`src/rtl/pio_stream_loader.sv`:
```
// Boots one pio instance from program/config ROMs, then streams sample ROM words round-robin
// into NUM_CH TX FIFOs. Define PIO_STREAM_LOOP_EN to wrap the sample ROM instead of stopping.
module pio_stream_loader #(
    parameter int unsigned PROG_LEN   = 32,
    parameter int unsigned CONF_LEN   = 5,
    parameter int unsigned SMP_AW     = 15,
    parameter int unsigned NUM_CH     = 1,
    parameter int unsigned PACE       = 8,
    parameter int unsigned SWAP_BYTES = 1
) (
    input  logic              clk,
    input  logic              n_reset,
    input  logic              run,
    input  logic [3:0]        tx_full,
    output logic [4:0]        prog_addr,
    input  logic [15:0]       prog_data,
    output logic [4:0]        conf_addr,
    input  logic [35:0]       conf_data,
    output logic [SMP_AW-1:0] smp_addr,
    input  logic [31:0]       smp_data,
    output logic [3:0]        action,
    output logic [31:0]       din,
    output logic [4:0]        index,
    output logic [1:0]        mindex,
    output logic              loaded,
    output logic              done
);

    localparam int unsigned PcW = $clog2(PACE) + 1;
    localparam logic [4:0] ProgLast = 5'(PROG_LEN - 1);
    localparam logic [4:0] ConfLast = (CONF_LEN == 0) ? 5'd0 : 5'(CONF_LEN - 1);
    localparam logic [1:0] ChLast = 2'(NUM_CH - 1);
    localparam logic [PcW-1:0] PcLoad = PcW'(PACE - 1);
`ifndef PIO_STREAM_LOOP_EN
    localparam logic [SMP_AW-1:0] SmpLast = {SMP_AW{1'b1}};
`endif

    typedef enum logic [1:0] {StProg, StConf, StRun, StDone} state_e;

    state_e            state_q, state_d;
    logic [4:0]        prog_addr_q, prog_addr_d;
    logic [4:0]        conf_addr_q, conf_addr_d;
    logic [SMP_AW-1:0] smp_addr_q, smp_addr_d;
    logic              iss_done_q, iss_done_d;
    logic              rd_vld_q, rd_vld_d;
    logic [4:0]        rd_addr_q, rd_addr_d;
    logic [3:0]        action_q, action_d;
    logic [31:0]       din_q, din_d;
    logic [4:0]        index_q, index_d;
    logic [1:0]        mindex_q, mindex_d;
    logic              loaded_q, loaded_d;
    logic              done_q, done_d;
    logic [1:0]        ch_q, ch_d;
    logic [PcW-1:0]    pc_q, pc_d;
    logic              smp_ok_q, smp_ok_d;

    function automatic logic [31:0] swap_bytes(input logic [31:0] s);
        if (SWAP_BYTES != 0) return {s[23:16], s[31:24], s[7:0], s[15:8]};
        return s;
    endfunction

    always_comb begin
        state_d     = state_q;
        prog_addr_d = prog_addr_q;
        conf_addr_d = conf_addr_q;
        smp_addr_d  = smp_addr_q;
        iss_done_d  = iss_done_q;
        rd_vld_d    = 1'b0;
        rd_addr_d   = rd_addr_q;
        action_d    = 4'd0;
        din_d       = din_q;
        index_d     = index_q;
        mindex_d    = mindex_q;
        loaded_d    = loaded_q;
        done_d      = done_q;
        ch_d        = ch_q;
        pc_d        = (pc_q != '0) ? pc_q - PcW'(1) : pc_q;
        smp_ok_d    = 1'b1;

        unique case (state_q)
            StProg: begin
                // Address issue runs one stage ahead of the ROM read-data stage.
                if (!iss_done_q) begin
                    rd_vld_d  = 1'b1;
                    rd_addr_d = prog_addr_q;
                    if (prog_addr_q == ProgLast) iss_done_d = 1'b1;
                    else prog_addr_d = prog_addr_q + 5'd1;
                end
                if (rd_vld_q) begin
                    action_d = 4'd1;
                    din_d    = {16'h0000, prog_data};
                    index_d  = rd_addr_q;
                    mindex_d = 2'd0;
                end
                if (iss_done_q && !rd_vld_q) begin
                    state_d    = StConf;
                    iss_done_d = (CONF_LEN == 0);
                end
            end
            StConf: begin
                if (!iss_done_q) begin
                    rd_vld_d  = 1'b1;
                    rd_addr_d = conf_addr_q;
                    if (conf_addr_q == ConfLast) iss_done_d = 1'b1;
                    else conf_addr_d = conf_addr_q + 5'd1;
                end
                if (rd_vld_q) begin
                    action_d = conf_data[35:32];
                    din_d    = conf_data[31:0];
                    index_d  = rd_addr_q;
                    mindex_d = 2'd0;
                end
                if (iss_done_q && !rd_vld_q) begin
                    state_d  = StRun;
                    loaded_d = 1'b1;
                end
            end
            StRun: begin
                // smp_ok guards against pushing stale ROM data right after an address step.
                if (run && smp_ok_q && (pc_q == '0) && !tx_full[ch_q]) begin
                    action_d = 4'd4;
                    mindex_d = ch_q;
                    din_d    = swap_bytes(smp_data);
                    smp_ok_d = 1'b0;
                    pc_d     = PcLoad;
                    ch_d     = (ch_q == ChLast) ? 2'd0 : ch_q + 2'd1;
`ifdef PIO_STREAM_LOOP_EN
                    smp_addr_d = smp_addr_q + SMP_AW'(1);
`else
                    if (smp_addr_q == SmpLast) begin
                        state_d = StDone;
                        done_d  = 1'b1;
                    end else begin
                        smp_addr_d = smp_addr_q + SMP_AW'(1);
                    end
`endif
                end
            end
            StDone: begin
            end
            default: state_d = StProg;
        endcase
    end

    always_ff @(posedge clk or negedge n_reset) begin
        if (!n_reset) begin
            state_q     <= StProg;
            prog_addr_q <= '0;
            conf_addr_q <= '0;
            smp_addr_q  <= '0;
            iss_done_q  <= 1'b0;
            rd_vld_q    <= 1'b0;
            rd_addr_q   <= '0;
            action_q    <= '0;
            din_q       <= '0;
            index_q     <= '0;
            mindex_q    <= '0;
            loaded_q    <= 1'b0;
            done_q      <= 1'b0;
            ch_q        <= '0;
            pc_q        <= '0;
            smp_ok_q    <= 1'b0;
        end else begin
            state_q     <= state_d;
            prog_addr_q <= prog_addr_d;
            conf_addr_q <= conf_addr_d;
            smp_addr_q  <= smp_addr_d;
            iss_done_q  <= iss_done_d;
            rd_vld_q    <= rd_vld_d;
            rd_addr_q   <= rd_addr_d;
            action_q    <= action_d;
            din_q       <= din_d;
            index_q     <= index_d;
            mindex_q    <= mindex_d;
            loaded_q    <= loaded_d;
            done_q      <= done_d;
            ch_q        <= ch_d;
            pc_q        <= pc_d;
            smp_ok_q    <= smp_ok_d;
        end
    end

    assign prog_addr = prog_addr_q;
    assign conf_addr = conf_addr_q;
    assign smp_addr  = smp_addr_q;
    assign action    = action_q;
    assign din       = din_q;
    assign index     = index_q;
    assign mindex    = mindex_q;
    assign loaded    = loaded_q;
    assign done      = done_q;

endmodule
```
`config.mk`:
```
export PLATFORM = asap7
export DESIGN_NAME = pio_stream_loader
export DESIGN_NICKNAME = d
export VERILOG_FILES = /design/src/rtl/pio_stream_loader.sv
export SDC_FILE = /design/constraint.sdc
export NUM_CORES = 1
export LEC_CHECK = 0
export BUFFER_PORTS_ARGS = -buffer_cell BUFx3_ASAP7_75t_R
export CAP_MARGIN = 20
export CORE_ASPECT_RATIO = 1.2
export CORE_MARGIN = 1
export CORE_UTILIZATION = 40
export CORNER = BC
export DETAILED_ROUTE_END_ITERATION = 8
export GPL_TIMING_DRIVEN = 0
export PLACE_DENSITY = 0.61
export SLEW_MARGIN = 20
export SYNTH_ARGS = -nofsm -noshare
export SYNTH_HDL_FRONTEND = slang
export SYNTH_SLANG_ARGS = --single-unit
```
`constraint.sdc`:
```
# times in ps, capacitances in fF
create_clock -name clk -period 310 [get_ports clk]
set_input_delay 46.5 -clock clk [delete_from_list [all_inputs] [get_ports clk]]
set_output_delay 46.5 -clock clk [all_outputs]
set_load 0.5 [all_outputs]
```
[Word-level counts from Yosys, hierarchy flattened]
Index checks and enable logic that the tools add are counted.
Storage, ports and cells
  flip-flop bits (word level): 86
  input bits: 91
  output and inout bits: 70
Cells by class
  add/subtract/negate cells: 5
  $lt $le $gt $ge: 1
  eq/ne operators: 14
  mux-type cells: 35
  bitwise logic cells: 4
  reduce and logical (&&, ||, !) cells: 25
Operator list (count)
  $mux 32: 3
  $pmux 32 s3: 1
  $reduce_and 3->1: 6
  $mux 4: 4
  $ne 2x2->1 const B: 8
  $add 15x1->15 const B: 1
  $eq 15x15->1 const B: 1
  $mux 2: 7
  $pmux 4 s3: 1
  $mux 1: 11
  $add 5x1->5 const B: 2
  $mux 5: 2
  $pmux 5 s2: 1
  $pmux 2 s3: 1
  $reduce_and 2->1: 3
  $eq 5x3->1 const B: 1
  $eq 5x5->1 const B: 1
  $reduce_and 5->1: 1
  $logic_and 1x1->1: 4
  $logic_not 2->1: 2
  $logic_not 4->1: 1
  $not 1->1: 4
  $pmux 2 s2: 1
  $reduce_and 4->1: 1
  14 further kinds: 16

[Longest topological paths before layout]
Gate-level depths: netlist of run 1.
  word-level depth: 6
  mapped depth: 8
  gate-level depth less buffers: 7

[Least setup slack after synthesis of run 1]
OpenSTA, ideal clock, no wires.
  path kind: register -> register
  start: register state_q[0]
  end: register din_q[24], in the netlist din[24]
  setup time: 14.7 ps
  arrival: 201.4 ps
  data required time: 295.3 ps
  path slack: 93.9 ps
  stages on the path, launching flop included: 9
  buffers on the path: 1
  period minus slack after synthesis: 216.1 ps
  path through: DFFASRHQNx1 -> INVx2 -> OR4x1 -> OR3x1 -> NOR2x2 -> INVx4 -> NAND2x1 -> BUFx3 -> OA21x2
Between the ends
  longest elaborated chain between the ends: 3
RTL lines
  start: declaration: RTL line 40  | state_e state_q, state_d;
  start signal: assignment: RTL line 147  | state_q <= StProg;
  start signal: assignment: RTL line 164  | state_q <= state_d;
  $eq 2x1->1 (tied with other cells): RTL line 80  | unique case (state_q)
  $ne 2x2->1 (no line) or $reduce_bool 3->1 (tied branches)
  $reduce_and 4->1 (no line)
  end signal: assignment: RTL line 172  | din_q <= din_d;
  end: declaration: RTL line 48  | logic [31:0] din_q, din_d;
Parallel ways exist; a longest one is shown, timed or not.
A chain may end at the register's enable or synchronous reset.

[Worst setup path in the final report of run 1]
  start: register state_q[0]
  end: register din_q[25], in the netlist din[25]
The elaborated chain is that of the path after synthesis.

==> impl_metrics.csv, run 1 <==
group,metric,value,unit
synth,synth_area,67.8,µm²
timing,slew_headroom,0.664,
timing,final_hold_viol_count,0,
floorplanning,core,166,µm²
cts,cts-root-buf,"BUFx4",
route,route.detailed.drc,0,
timing,rsz0062_at_grt,"no",
setup_path,path_buf_inv,3,
floorplanning,rows,52,
route,wire_per_inst,1.91,µm
synth,synthDistinctLibCells,30,
route,routed_wl,1610,µm
place,hpwl,1270,µm
timing,finalCriticalPeriod,247,ps
floorplanning,start_util,0.408,
final_layout,drive_above_1_share,0.380,
synth,synth-seq-area-share,0.481,
cts,clock_latency,48,ps
route,routed_via_density,6.30,
route,firstDrtPassIters,4,
setup_path,r2r_cells,8,
route,drt_iter0_markers,119,
cts,htreeDepth,3,
power,power_density,16000,mW/mm²
cts,cts_made_buffers,9,
global_route,track_usage,0.0880,
synth,yosysTopAreaCell,"DFFASRHQNx1",
floorplanning,io_pins,161,
cts,postCtsSetupBuffers,0,
status,status,"completed",
synth,synth.area.top_cells,"DFFASRHQNx1 (48%), AO221x1 (6.9%), INVx1 (6.2%)",
cts,cts-resized-gates,0,
global_route,grt_use_m2,0.187,
final_layout,nFillCells,951,
cts,cts_tree,"built",
timing,finalSetupViolations,0,
cts,clock_path_buffers,2,
cts,cts_hold_buf,0,
place,postPlaceCellArea,88.9,µm²
synth,syn_inst,476,
synth,synth_common_cells,"INVx1 (96), DFFASRHQNx1 (86), AO21x1 (36)",
place,portBuffers,160,
worst_hold_path,worst_hold_path_type,"primary input to asynchronous set/reset pin",
synth,synth.avg_cell_area,0.142,µm²
global_route,grt_use_m4,0.0222,
setup_path,worstPathRequired,344,ps
final_layout,finalNetCount,824,
setup_path,path_class,"flop to flop",
floorplanning,die_height,16.3,µm
route,wl_m4,118,µm
global_route,top_usage_layer,"M2",
final_layout,post-route-cell-area,90.6,µm²
global_route,grt_pass1_vias,5250,
global_route,grt_use_m3,0.182,
timing,period_share,0.797,
setup_path,cp_data_arrival_time,281,ps
cts,clk_pin_slew,19,ps
synth,post-synth-top-area-fraction,0.481,
setup_path,worst-path-stages,8,
global_route,grt_overflow,0,
setup_path,crit_fanout,10,
route,m3WireLength,794,µm
setup_path,slowest_delay,59,ps
timing,setup_tns,0,ps
place,gp_congestion,0.578,
power,leakage,47.7,nW
synth,synthMostInstantiatedCell,"INVx1",
route,vias,5299,
timing,finalMaxSlewViolations,0,
cts,cts.sinks,86,
floorplanning,die_area,226,µm²
final_layout,antenna_cells,0,
floorplanning,dieWidth,13.9,µm
timing,fmax,4.05,GHz
setup_path,cp_slowest_cell,"DFFASRHQNx1",
setup_path,cpLargestDelayFamily,"simple AND/OR/NAND/NOR gates",
route,final_antenna_net_count,0,
setup_path,crit_chain,"INVx2 -> OR4x1 -> OR3x1 -> NOR2x2 -> INVx4 -> NAND2x1 -> BUFx3 -> OA21x2",
synth,ys_warn_count,1,
power,peakVddDrop,3.91,mV
final_layout,areaGrowthSynthToFinish,33.6,%
setup_path,worst_setup_path_end_kind,"flop",
global_route,grt_pass1_wl,2530,µm
timing,tightest_slew,108,ps
synth,async_reset_ff_frac,1.00,
flow_run,maxCapViolations,0,
route,wl_m2,590,µm
global_route,grt_start_max_net_pins,48,
synth,yosys_most_used_dff,"DFFASRHQNx1",
setup_path,crit_path_start_kind,"flop",
timing,fin_skew,3.01,ps
synth,ys_ff_latch,86,
-- flip-flops by register name (all words and copies together) (netlist names), 4 cells and up --
| register | count |
|---|---|
| din | 32 |
| action | 4 |
| conf_addr | 5 |
| prog_addr | 5 |
| pc_q | 4 |
| index | 5 |
| smp_addr | 15 |
| rd_addr_q | 5 |
-- power by group --
group / switching, mW / internal, mW / total, mW / leakage, nW
sequential: 0.0744 / 0.529 / 0.603 / 9.79
clock: 0.139 / 0.121 / 0.260 / 1.32
combinational: 0.242 / 0.344 / 0.585 / 36.6
-- per-stage QoR --
| stage | utilization | cells | power, mW | hold slack (ps) | setup slack, ps |
|---|---|---|---|---|---|
| CTS | 0.545 | 841 | 1.46 | 6.84 | 63.5 |
| floorplan | - | 561 | 0.949 | 29.6 | 93.9 |
| detailed placement | 0.535 | 826 | 1.21 | 38.0 | 67.1 |
| global route | 0.545 | 841 | 1.50 | 4.20 | 54.9 |
| finish | 0.545 | 841 | 1.45 | 4.80 | 63.0 |
| global placement | 0.533 | 825 | 1.20 | 37.9 | 68.5 |
-- final cells by class --
type | instances | area [µm²] | share of cell area
clock buffers | 13 | 1.52 | 0.0167
well taps | 104 | 3.03 | 0.0335
multi-input cells | 265 | 28.7 | 0.317
repair buffers | 161 | 14.3 | 0.158
flip-flops and latches | 86 | 32.6 | 0.360
tie cells | 86 | 3.76 | 0.0415
inverters | 98 | 4.34 | 0.0480
clock inverters | 2 | 0.175 | 0.00193
plain buffers | 26 | 2.13 | 0.0235
-- cell families (layout without fill, tap and decap cells) --
kind of cell    after synthesis  count (layout)  synth area share
compound gates              138             138             0.231
xor+xnor                     19              19            0.0465
buf+inv                     124             300            0.0955
flops                        86              86             0.481
other cells                   1              86          0.000645
simple gates                108             108             0.146
-- cell usage in the layout (no fill, tap or decap), types with 2 or more instances in the layout --
master,synthesis,layout
OR5x1,2,2
OA211x2,20,20
XNOR2x1,7,7
OA21x2,25,25
NOR2x2,2,2
AND2x2,11,11
XNOR2x2,12,12
BUFx3,3,163
NOR2x1,23,23
OR3x1,14,14
AO221x1,32,32
DFFASRHQNx1,86,86
TIEHIx1,1,86
OR2x2,5,5
INVx1,96,96
BUFx4,0,9
NAND2x1,27,27
BUFx6f,2,2
OAI21x1,17,17
OR4x1,11,11
AND3x1,9,9
BUFx8,0,3
AOI21x1,7,7
BUFx2,20,21
AO21x1,36,36
AND4x1,2,2
-- path summary, 6_finish.rpt --
kind | start | end | slack (ps)
max | state_q[0]$_DFFE_PN0P_ | din[25]$_DFFE_PN0P_ | 63
min | n_reset | smp_addr[7]$_DFFE_PN0P_ | 5
max reg2reg | state_q[0]$_DFFE_PN0P_ | din[25]$_DFFE_PN0P_ | 63
min reg2reg | din[1]$_DFFE_PN0P_ | din[1]$_DFFE_PN0P_ | 38
max in group asynchronous | n_reset | din[2]$_DFFE_PN0P_ | 235
min in group clk | conf_data[35] | action[3]$_DFF_PN0_ | 9
-- per-layer routing --
metal / up-vias / share of wire
M3: 333 / 0.49
M1: 2004 / -
M4: 103 / 0.073
M7: - / 0
M6: 0 / 0
M5: 0 / 0.065
M2: 2859 / 0.37
-- worst reg2reg max path, stage by stage, from the launching register on --
cell and delay (ps):
DFFASRHQNx1 59, INVx2 11, OR4x1 27, OR3x1 28, NOR2x2 20, INVx4 16
NAND2x1 24, BUFx3 28, OA21x2 21
(Power assumes the default switching activity.)
==> run 2, diff against run 1 <==
Settings changed: PLACE_DENSITY 0.61 to 0.64.
Clock period 310 ps to 216 ps, I/O delays scaled along.
==> impl_metrics.csv, run 2 (same netlist as run 1, synthesis figures left out) <==
group,metric,value,unit
floorplanning,io_pins,161,
timing,tightest_slew,56.9,ps
floorplanning,dieWidth,13.9,µm
setup_path,crit_fanout,10,
global_route,grt_pass1_vias,5373,
floorplanning,rows,52,
floorplanning,die_area,226,µm²
floorplanning,die_height,16.3,µm
route,drt_iter0_markers,123,
timing,fmax,4.70,GHz
place,portBuffers,160,
power,peakVddDrop,7.08,mV
route,firstDrtPassIters,4,
route,vias,5409,
cts,clock_path_buffers,2,
timing,finalMaxSlewViolations,0,
power,fin_total_pwr,2.14,mW
worst_hold_path,worst_hold_path_type,"primary input to flop",
power,leakage,49.7,nW
global_route,grt_start_max_net_pins,33,
global_route,grt_pass1_wl,2610,µm
cts,cts.sinks,86,
final_layout,finalNetCount,843,
global_route,track_usage,0.0902,
final_layout,drive_above_1_share,0.396,
route,route.detailed.drc,0,
timing,slew_headroom,0.822,
timing,fin_skew,3.63,ps
floorplanning,start_util,0.408,
route,final_antenna_net_count,0,
power,power_density,23000,mW/mm²
floorplanning,core,166,µm²
setup_path,worstPathRequired,253,ps
timing,finalSetupViolations,0,
timing,period_share,0.986,
final_layout,antenna_cells,0,
cts,clock_latency,50,ps
route,wire_per_inst,1.92,µm
global_route,grt_overflow,0,
flow_run,maxCapViolations,0,
cts,cts_tree,"built",
cts,htreeDepth,3,
timing,finalCriticalPeriod,213,ps
final_layout,mostFrequentLayoutCells,"BUFx3 (173), INVx1 (96), DFFASRHQNx1 (86), TIEHIx1 (86), AO21x1 (36)",
timing,final_hold_viol_count,0,
setup_path,path_class,"flop to flop",
cts,cts_made_buffers,9,
final_layout,mostFrequentLayoutCell,"BUFx3",
route,routed_wl,1650,µm
place,dpl.cell_count,827,
final_layout,areaGrowthSynthToFinish,37.1,%
final_layout,instances_no_fill,861,
cts,clk_pin_slew,22,ps
timing,rsz0062_at_grt,"yes",
status,status,"completed",
final_layout,nFillCells,930,
setup_path,worst_setup_path_end_kind,"flop",
final_layout,largest_reg_flops,32,
setup_path,crit_path_start_kind,"flop",
place,hpwl,1310,µm
place,gp_congestion,0.573,
cts,cts-root-buf,"BUFx4",
setup_path,cp_data_arrival_time,250,ps
route,routed_via_density,6.28,
[run 2: cell types whose count changed in the layout (fill, tap and decap cells not counted)]
cell	previous run	this run
CKINVDCx5p33	0	1
BUFx3	163	173
NOR2x1	23	24
INVx4	1	2
BUFx6f	2	3
NAND2x2	0	1
CKINVDCx6p67	0	1
BUFx2	21	26
INVx5	1	2
BUFx8	3	0
BUFx12	0	1
BUFx16f	1	2
NAND2x1	27	26
[run 2: path summary, 6_finish.rpt]
path,endpoint,startpoint,cells past startpoint,slack (ps)
setup / recovery,smp_addr[7]$_DFFE_PN0P_,smp_addr[3]$_DFFE_PN0P_,7,3
hold / removal,action[3]$_DFF_PN0_,conf_data[35],3,5
setup reg to reg,smp_addr[7]$_DFFE_PN0P_,smp_addr[3]$_DFFE_PN0P_,7,3
hold reg to reg,din[3]$_DFFE_PN0P_,din[3]$_DFFE_PN0P_,1,38
max in group asynchronous,conf_addr[1]$_DFFE_PN0P_,n_reset,5,135
min in group asynchronous,ch_q[0]$_DFFE_PN0P_,n_reset,3,8
[run 2: per-stage QoR]
step	setup TNS [ps]	worst slack, ps	hold slack, ps	area (µm²)	utilization
6_report	0	3.03	5.16	93.0	0.560
2_1_floorplan	0	1.11	15.5	71.6	-
3_5_place_dp	-785	-26.3	38.1	89.2	0.537
4_1_cts	0	1.77	3.63	92.8	0.559
5_1_grt	-4.58	-1.50	2.44	93.0	0.560
3_3_place_gp	-703	-25.0	38.0	88.6	0.534
[run 2: routing by layer]
metal  GRT usage  wire length, µm
M7             0                0
M6             0                0
M5        0.0411              110
M4        0.0266              128
M3         0.186              823
M2         0.188              587
[run 2: final cells by class]
class                           instances  area [µm²]  area share
Timing Repair Buffer                  180        16.1       0.173
Clock buffer                           10        1.15      0.0124
Multi-Input combinational cell        266        28.8       0.310
Tap cell                              104        3.03      0.0326
Inverter                               98        4.34      0.0467
Clock inverter                          6        1.04      0.0111
Tie cell                               86        3.76      0.0405
Buffer                                 25        2.11      0.0227
Sequential cell                        86        32.6       0.351
[run 2: critical path, cell delays in order (launching register included)]
cell,delay (ps)
DFFASRHQNx1,47
OR4x1,31
OR3x1,24
OR3x1,24
BUFx6f,17
NOR2x1,19
OR4x1,21
XNOR2x1,16
[run 2: where the power goes]
part           internal [mW]  leakage, nW  switching, mW
Clock                  0.155         1.40          0.235
Sequential             0.757         9.79          0.100
Combinational          0.525         38.5          0.366
Total                   1.44         49.7          0.701
[run 2: what timing repair did]
action	in CTS	in global routing
gates resized for setup	1	0
setup buffers	8	3
endpoints found under the setup margin	49	14
gates cloned	1	0
hold buffers	7	0
hold endpoints to repair	31	0
pin swaps	3	4
==> run 3, diff against run 2 <==
Settings changed: ABC_AREA set to 1, CORE_UTILIZATION 40 to 45, PLACE_DENSITY 0.64 to 0.7.
==> impl_metrics.csv, run 3 <==
group,metric,value,unit
setup_path,path_buf_inv,0,
cts,cts_tree,"built",
place,postPlaceCellArea,92.3,µm²
setup_path,cpLargestDelayFamily,"simple AND/OR/NAND/NOR gates",
synth,synth_area,71.4,µm²
global_route,grt_overflow,0,
setup_path,worst_setup_path_end_kind,"flop",
power,fin_total_pwr,2.64,mW
power,leakage,52.1,nW
timing,finalCriticalPeriod,213,ps
cts,clk_pin_slew,20,ps
synth,yosysTopAreaCell,"DFFASRHQNx1",
power,power.internal,1.66,mW
cts,htreeDepth,3,
floorplanning,dieWidth,13.5,µm
worst_hold_path,worst_hold_path_type,"primary input to flop",
power,share_comb_of_total_power,0.502,
synth,async_reset_ff_frac,1.00,
route,drt_iter0_markers,123,
power,p_clk_frac,0.165,
cts,clock_path_buffers,2,
global_route,grt_pass1_vias,5405,
timing,final_hold_viol_count,0,
place,gp_congestion,0.579,
timing,tightest_slew,106,ps
setup_path,crit_top_cell,"NOR2x1",
place,dpl_worst_slack,-14.7,ps
final_layout,regArea,32.6,µm²
final_layout,multi_input_area,33.3,µm²
setup_path,cp_data_arrival_time,251,ps
setup_path,slowest_delay,51,ps
place,hpwl,1280,µm
synth,ys_warn_count,1,
global_route,track_usage,0.0957,
status,status,"completed",
timing,fin_skew,3.23,ps
power,p_sw_frac,0.372,
final_layout,nFillCells,813,
route,routed_via_density,6.07,
synth,syn_inst,487,
route,wl_m4,146,µm
setup_path,worstPathRequired,254,ps
floorplanning,die_area,213,µm²
timing,finalMaxSlewViolations,0,
global_route,grt_start_max_net_pins,50,
floorplanning,die_height,15.8,µm
route,firstDrtPassIters,3,
route,route.detailed.drc,0,
route,final_antenna_net_count,0,
setup_path,path_class,"flop to flop",
floorplanning,rows,50,
setup_path,crit_chain,"NOR2x1 -> NAND3x1 -> NOR2x1 -> NAND2x1 -> NOR2x1 -> NOR2x2 -> XOR2x2",
cts,clock_latency,49,ps
setup_path,crit_path_start_kind,"flop",
final_layout,finalNetCount,908,
final_layout,fin_util,0.649,
cts,cts.sinks,86,
route,m3WireLength,795,µm
setup_path,crit_fanout,8,
timing,finalSetupViolations,0,
cts,cts_made_buffers,9,
synth,synth.avg_cell_area,0.147,µm²
timing,setup_slack,2.80,ps
floorplanning,io_pins,161,
floorplanning,core,155,µm²
route,wl_m2,614,µm
setup_path,cp_slowest_cell,"DFFASRHQNx1",
synth,synthDistinctLibCells,31,
global_route,grt_pass1_wl,2600,µm
synth,yosys_most_used_dff,"DFFASRHQNx1",
route,routed_wl,1640,µm
final_layout,antenna_cells,0,
synth,synth_common_cells,"DFFASRHQNx1 (86), INVx1 (84), NAND2x1 (58)",
final_layout,mostFrequentLayoutCells,"BUFx3 (179), DFFASRHQNx1 (86), TIEHIx1 (86)",
synth,synthMostInstantiatedCell,"DFFASRHQNx1",
route,vias,5593,
timing,fmax,4.69,GHz
timing,period_share,0.987,
final_layout,drive_above_1_share,0.383,
timing,slew_headroom,0.668,
power,power_density,26300,mW/mm²
cts,cts-root-buf,"BUFx4",
final_layout,largest_reg_flops,32,
power,netSwitchingPower,982,µW
floorplanning,start_util,0.462,
power,peakVddDrop,7.11,mV
synth,synth-seq-area-share,0.457,
synth,ys_ff_latch,86,
place,portBuffers,160,
flow_run,maxCapViolations,0,
synth,post-synth-top-area-fraction,0.457,
route,wire_per_inst,1.78,µm
final_layout,areaGrowthSynthToFinish,40.5,%
power,seqPwrFrac,0.333,
final_layout,mostFrequentLayoutCell,"BUFx3",
timing,rsz0062_at_grt,"yes",
route,top_layer,"M5",
synth,synth.area.top_cells,"DFFASRHQNx1 (46%), NAND2x1 (7.1%), OAI21x1 (6.9%)",
final_layout,post-route-cell-area,100,µm²
==> run 3: changes by cell type after synthesis, moves of 16 or more <==
cell / previous run / this run
AO221x1: 32 / 0
NAND2x1: 27 / 58
OAI21x1: 17 / 42
OA21x2: 25 / 4
OA211x2: 20 / 0
AOI21x1: 7 / 26
XOR2x2: 0 / 17
AOI22x1: 0 / 16
==> run 3: final cells by class <==
| class | instances | area share |
|---|---|---|
| tie cells | 86 | 0.0375 |
| clock buffers | 13 | 0.0179 |
| clock inverters | 3 | 0.00262 |
| multi-input cells | 293 | 0.332 |
| flip-flops and latches | 86 | 0.325 |
| well taps | 100 | 0.0291 |
| inverters | 87 | 0.0385 |
| repair buffers | 234 | 0.198 |
| plain buffers | 20 | 0.0195 |
==> run 3: power by group through the flow <==
stage	clock [mW]	sequential [mW]	combinational, mW
2_1_floorplan	0	0.896	0.840
3_3_place_gp	0	0.906	1.22
3_5_place_dp	0	0.908	1.24
4_1_cts	0.440	0.886	1.30
6_report	0.434	0.879	1.33
5_1_grt	0.458	0.888	1.39
==> run 3: cell families after synthesis <==
kind of cell              synth area share
DFF                                  0.457
and+or+nand+nor                      0.197
AOI/OAI and AO/OA                    0.226
other                             0.000613
buffers and inverters               0.0787
xor gates and xnor gates            0.0405
==> run 3: worst min-delay path, stage by stage <==
cell    delay [ps]
BUFx2           11
BUFx3           12
AND3x1          10
==> run 3: metal layers <==
| metal | up-vias | global-route usage |
|---|---|---|
| M6 | 0 | 0 |
| M7 | - | 0 |
| M4 | 85 | 0.0322 |
| M2 | 3053 | 0.208 |
| M5 | 0 | 0.0348 |
| M1 | 2145 | - |
| M3 | 310 | 0.195 |
==> run 3: final timing paths <==
check / slack (ps) / to / from / cells after the start
worst max-delay path: 3 / smp_addr[0]$_DFFE_PN0P_ / smp_addr[0]$_DFFE_PN0P_ / 7
worst min-delay path: 4 / action[1]$_DFF_PN0_ / conf_data[33] / 3
worst max register to register: 3 / smp_addr[0]$_DFFE_PN0P_ / smp_addr[0]$_DFFE_PN0P_ / 7
worst min register to register: 38 / smp_addr[14]$_DFFE_PN0P_ / smp_addr[14]$_DFFE_PN0P_ / 1
max in group asynchronous: 133 / index[2]$_DFFE_PN0P_ / n_reset / 4
min in group asynchronous: 10 / din[17]$_DFFE_PN0P_ / n_reset / 3
==> run 3: stage by stage <==
step                      hold WS [ps]  cells  setup TNS [ps]
after floorplan                   15.5    572               0
after global placement            37.2    832            -383
after detailed placement          38.3    833            -428
after CTS                         1.88    916               0
after global routing             0.203    922           -3.26
final                             3.96    922               0
==> run 3: repair_timing <==
action	in CTS	in global routing
pin swaps	3	3
endpoints found under the setup margin	46	46
gates resized for setup	1	9
hold endpoints to repair	73	2
setup buffers	8	5
hold buffers	59	1
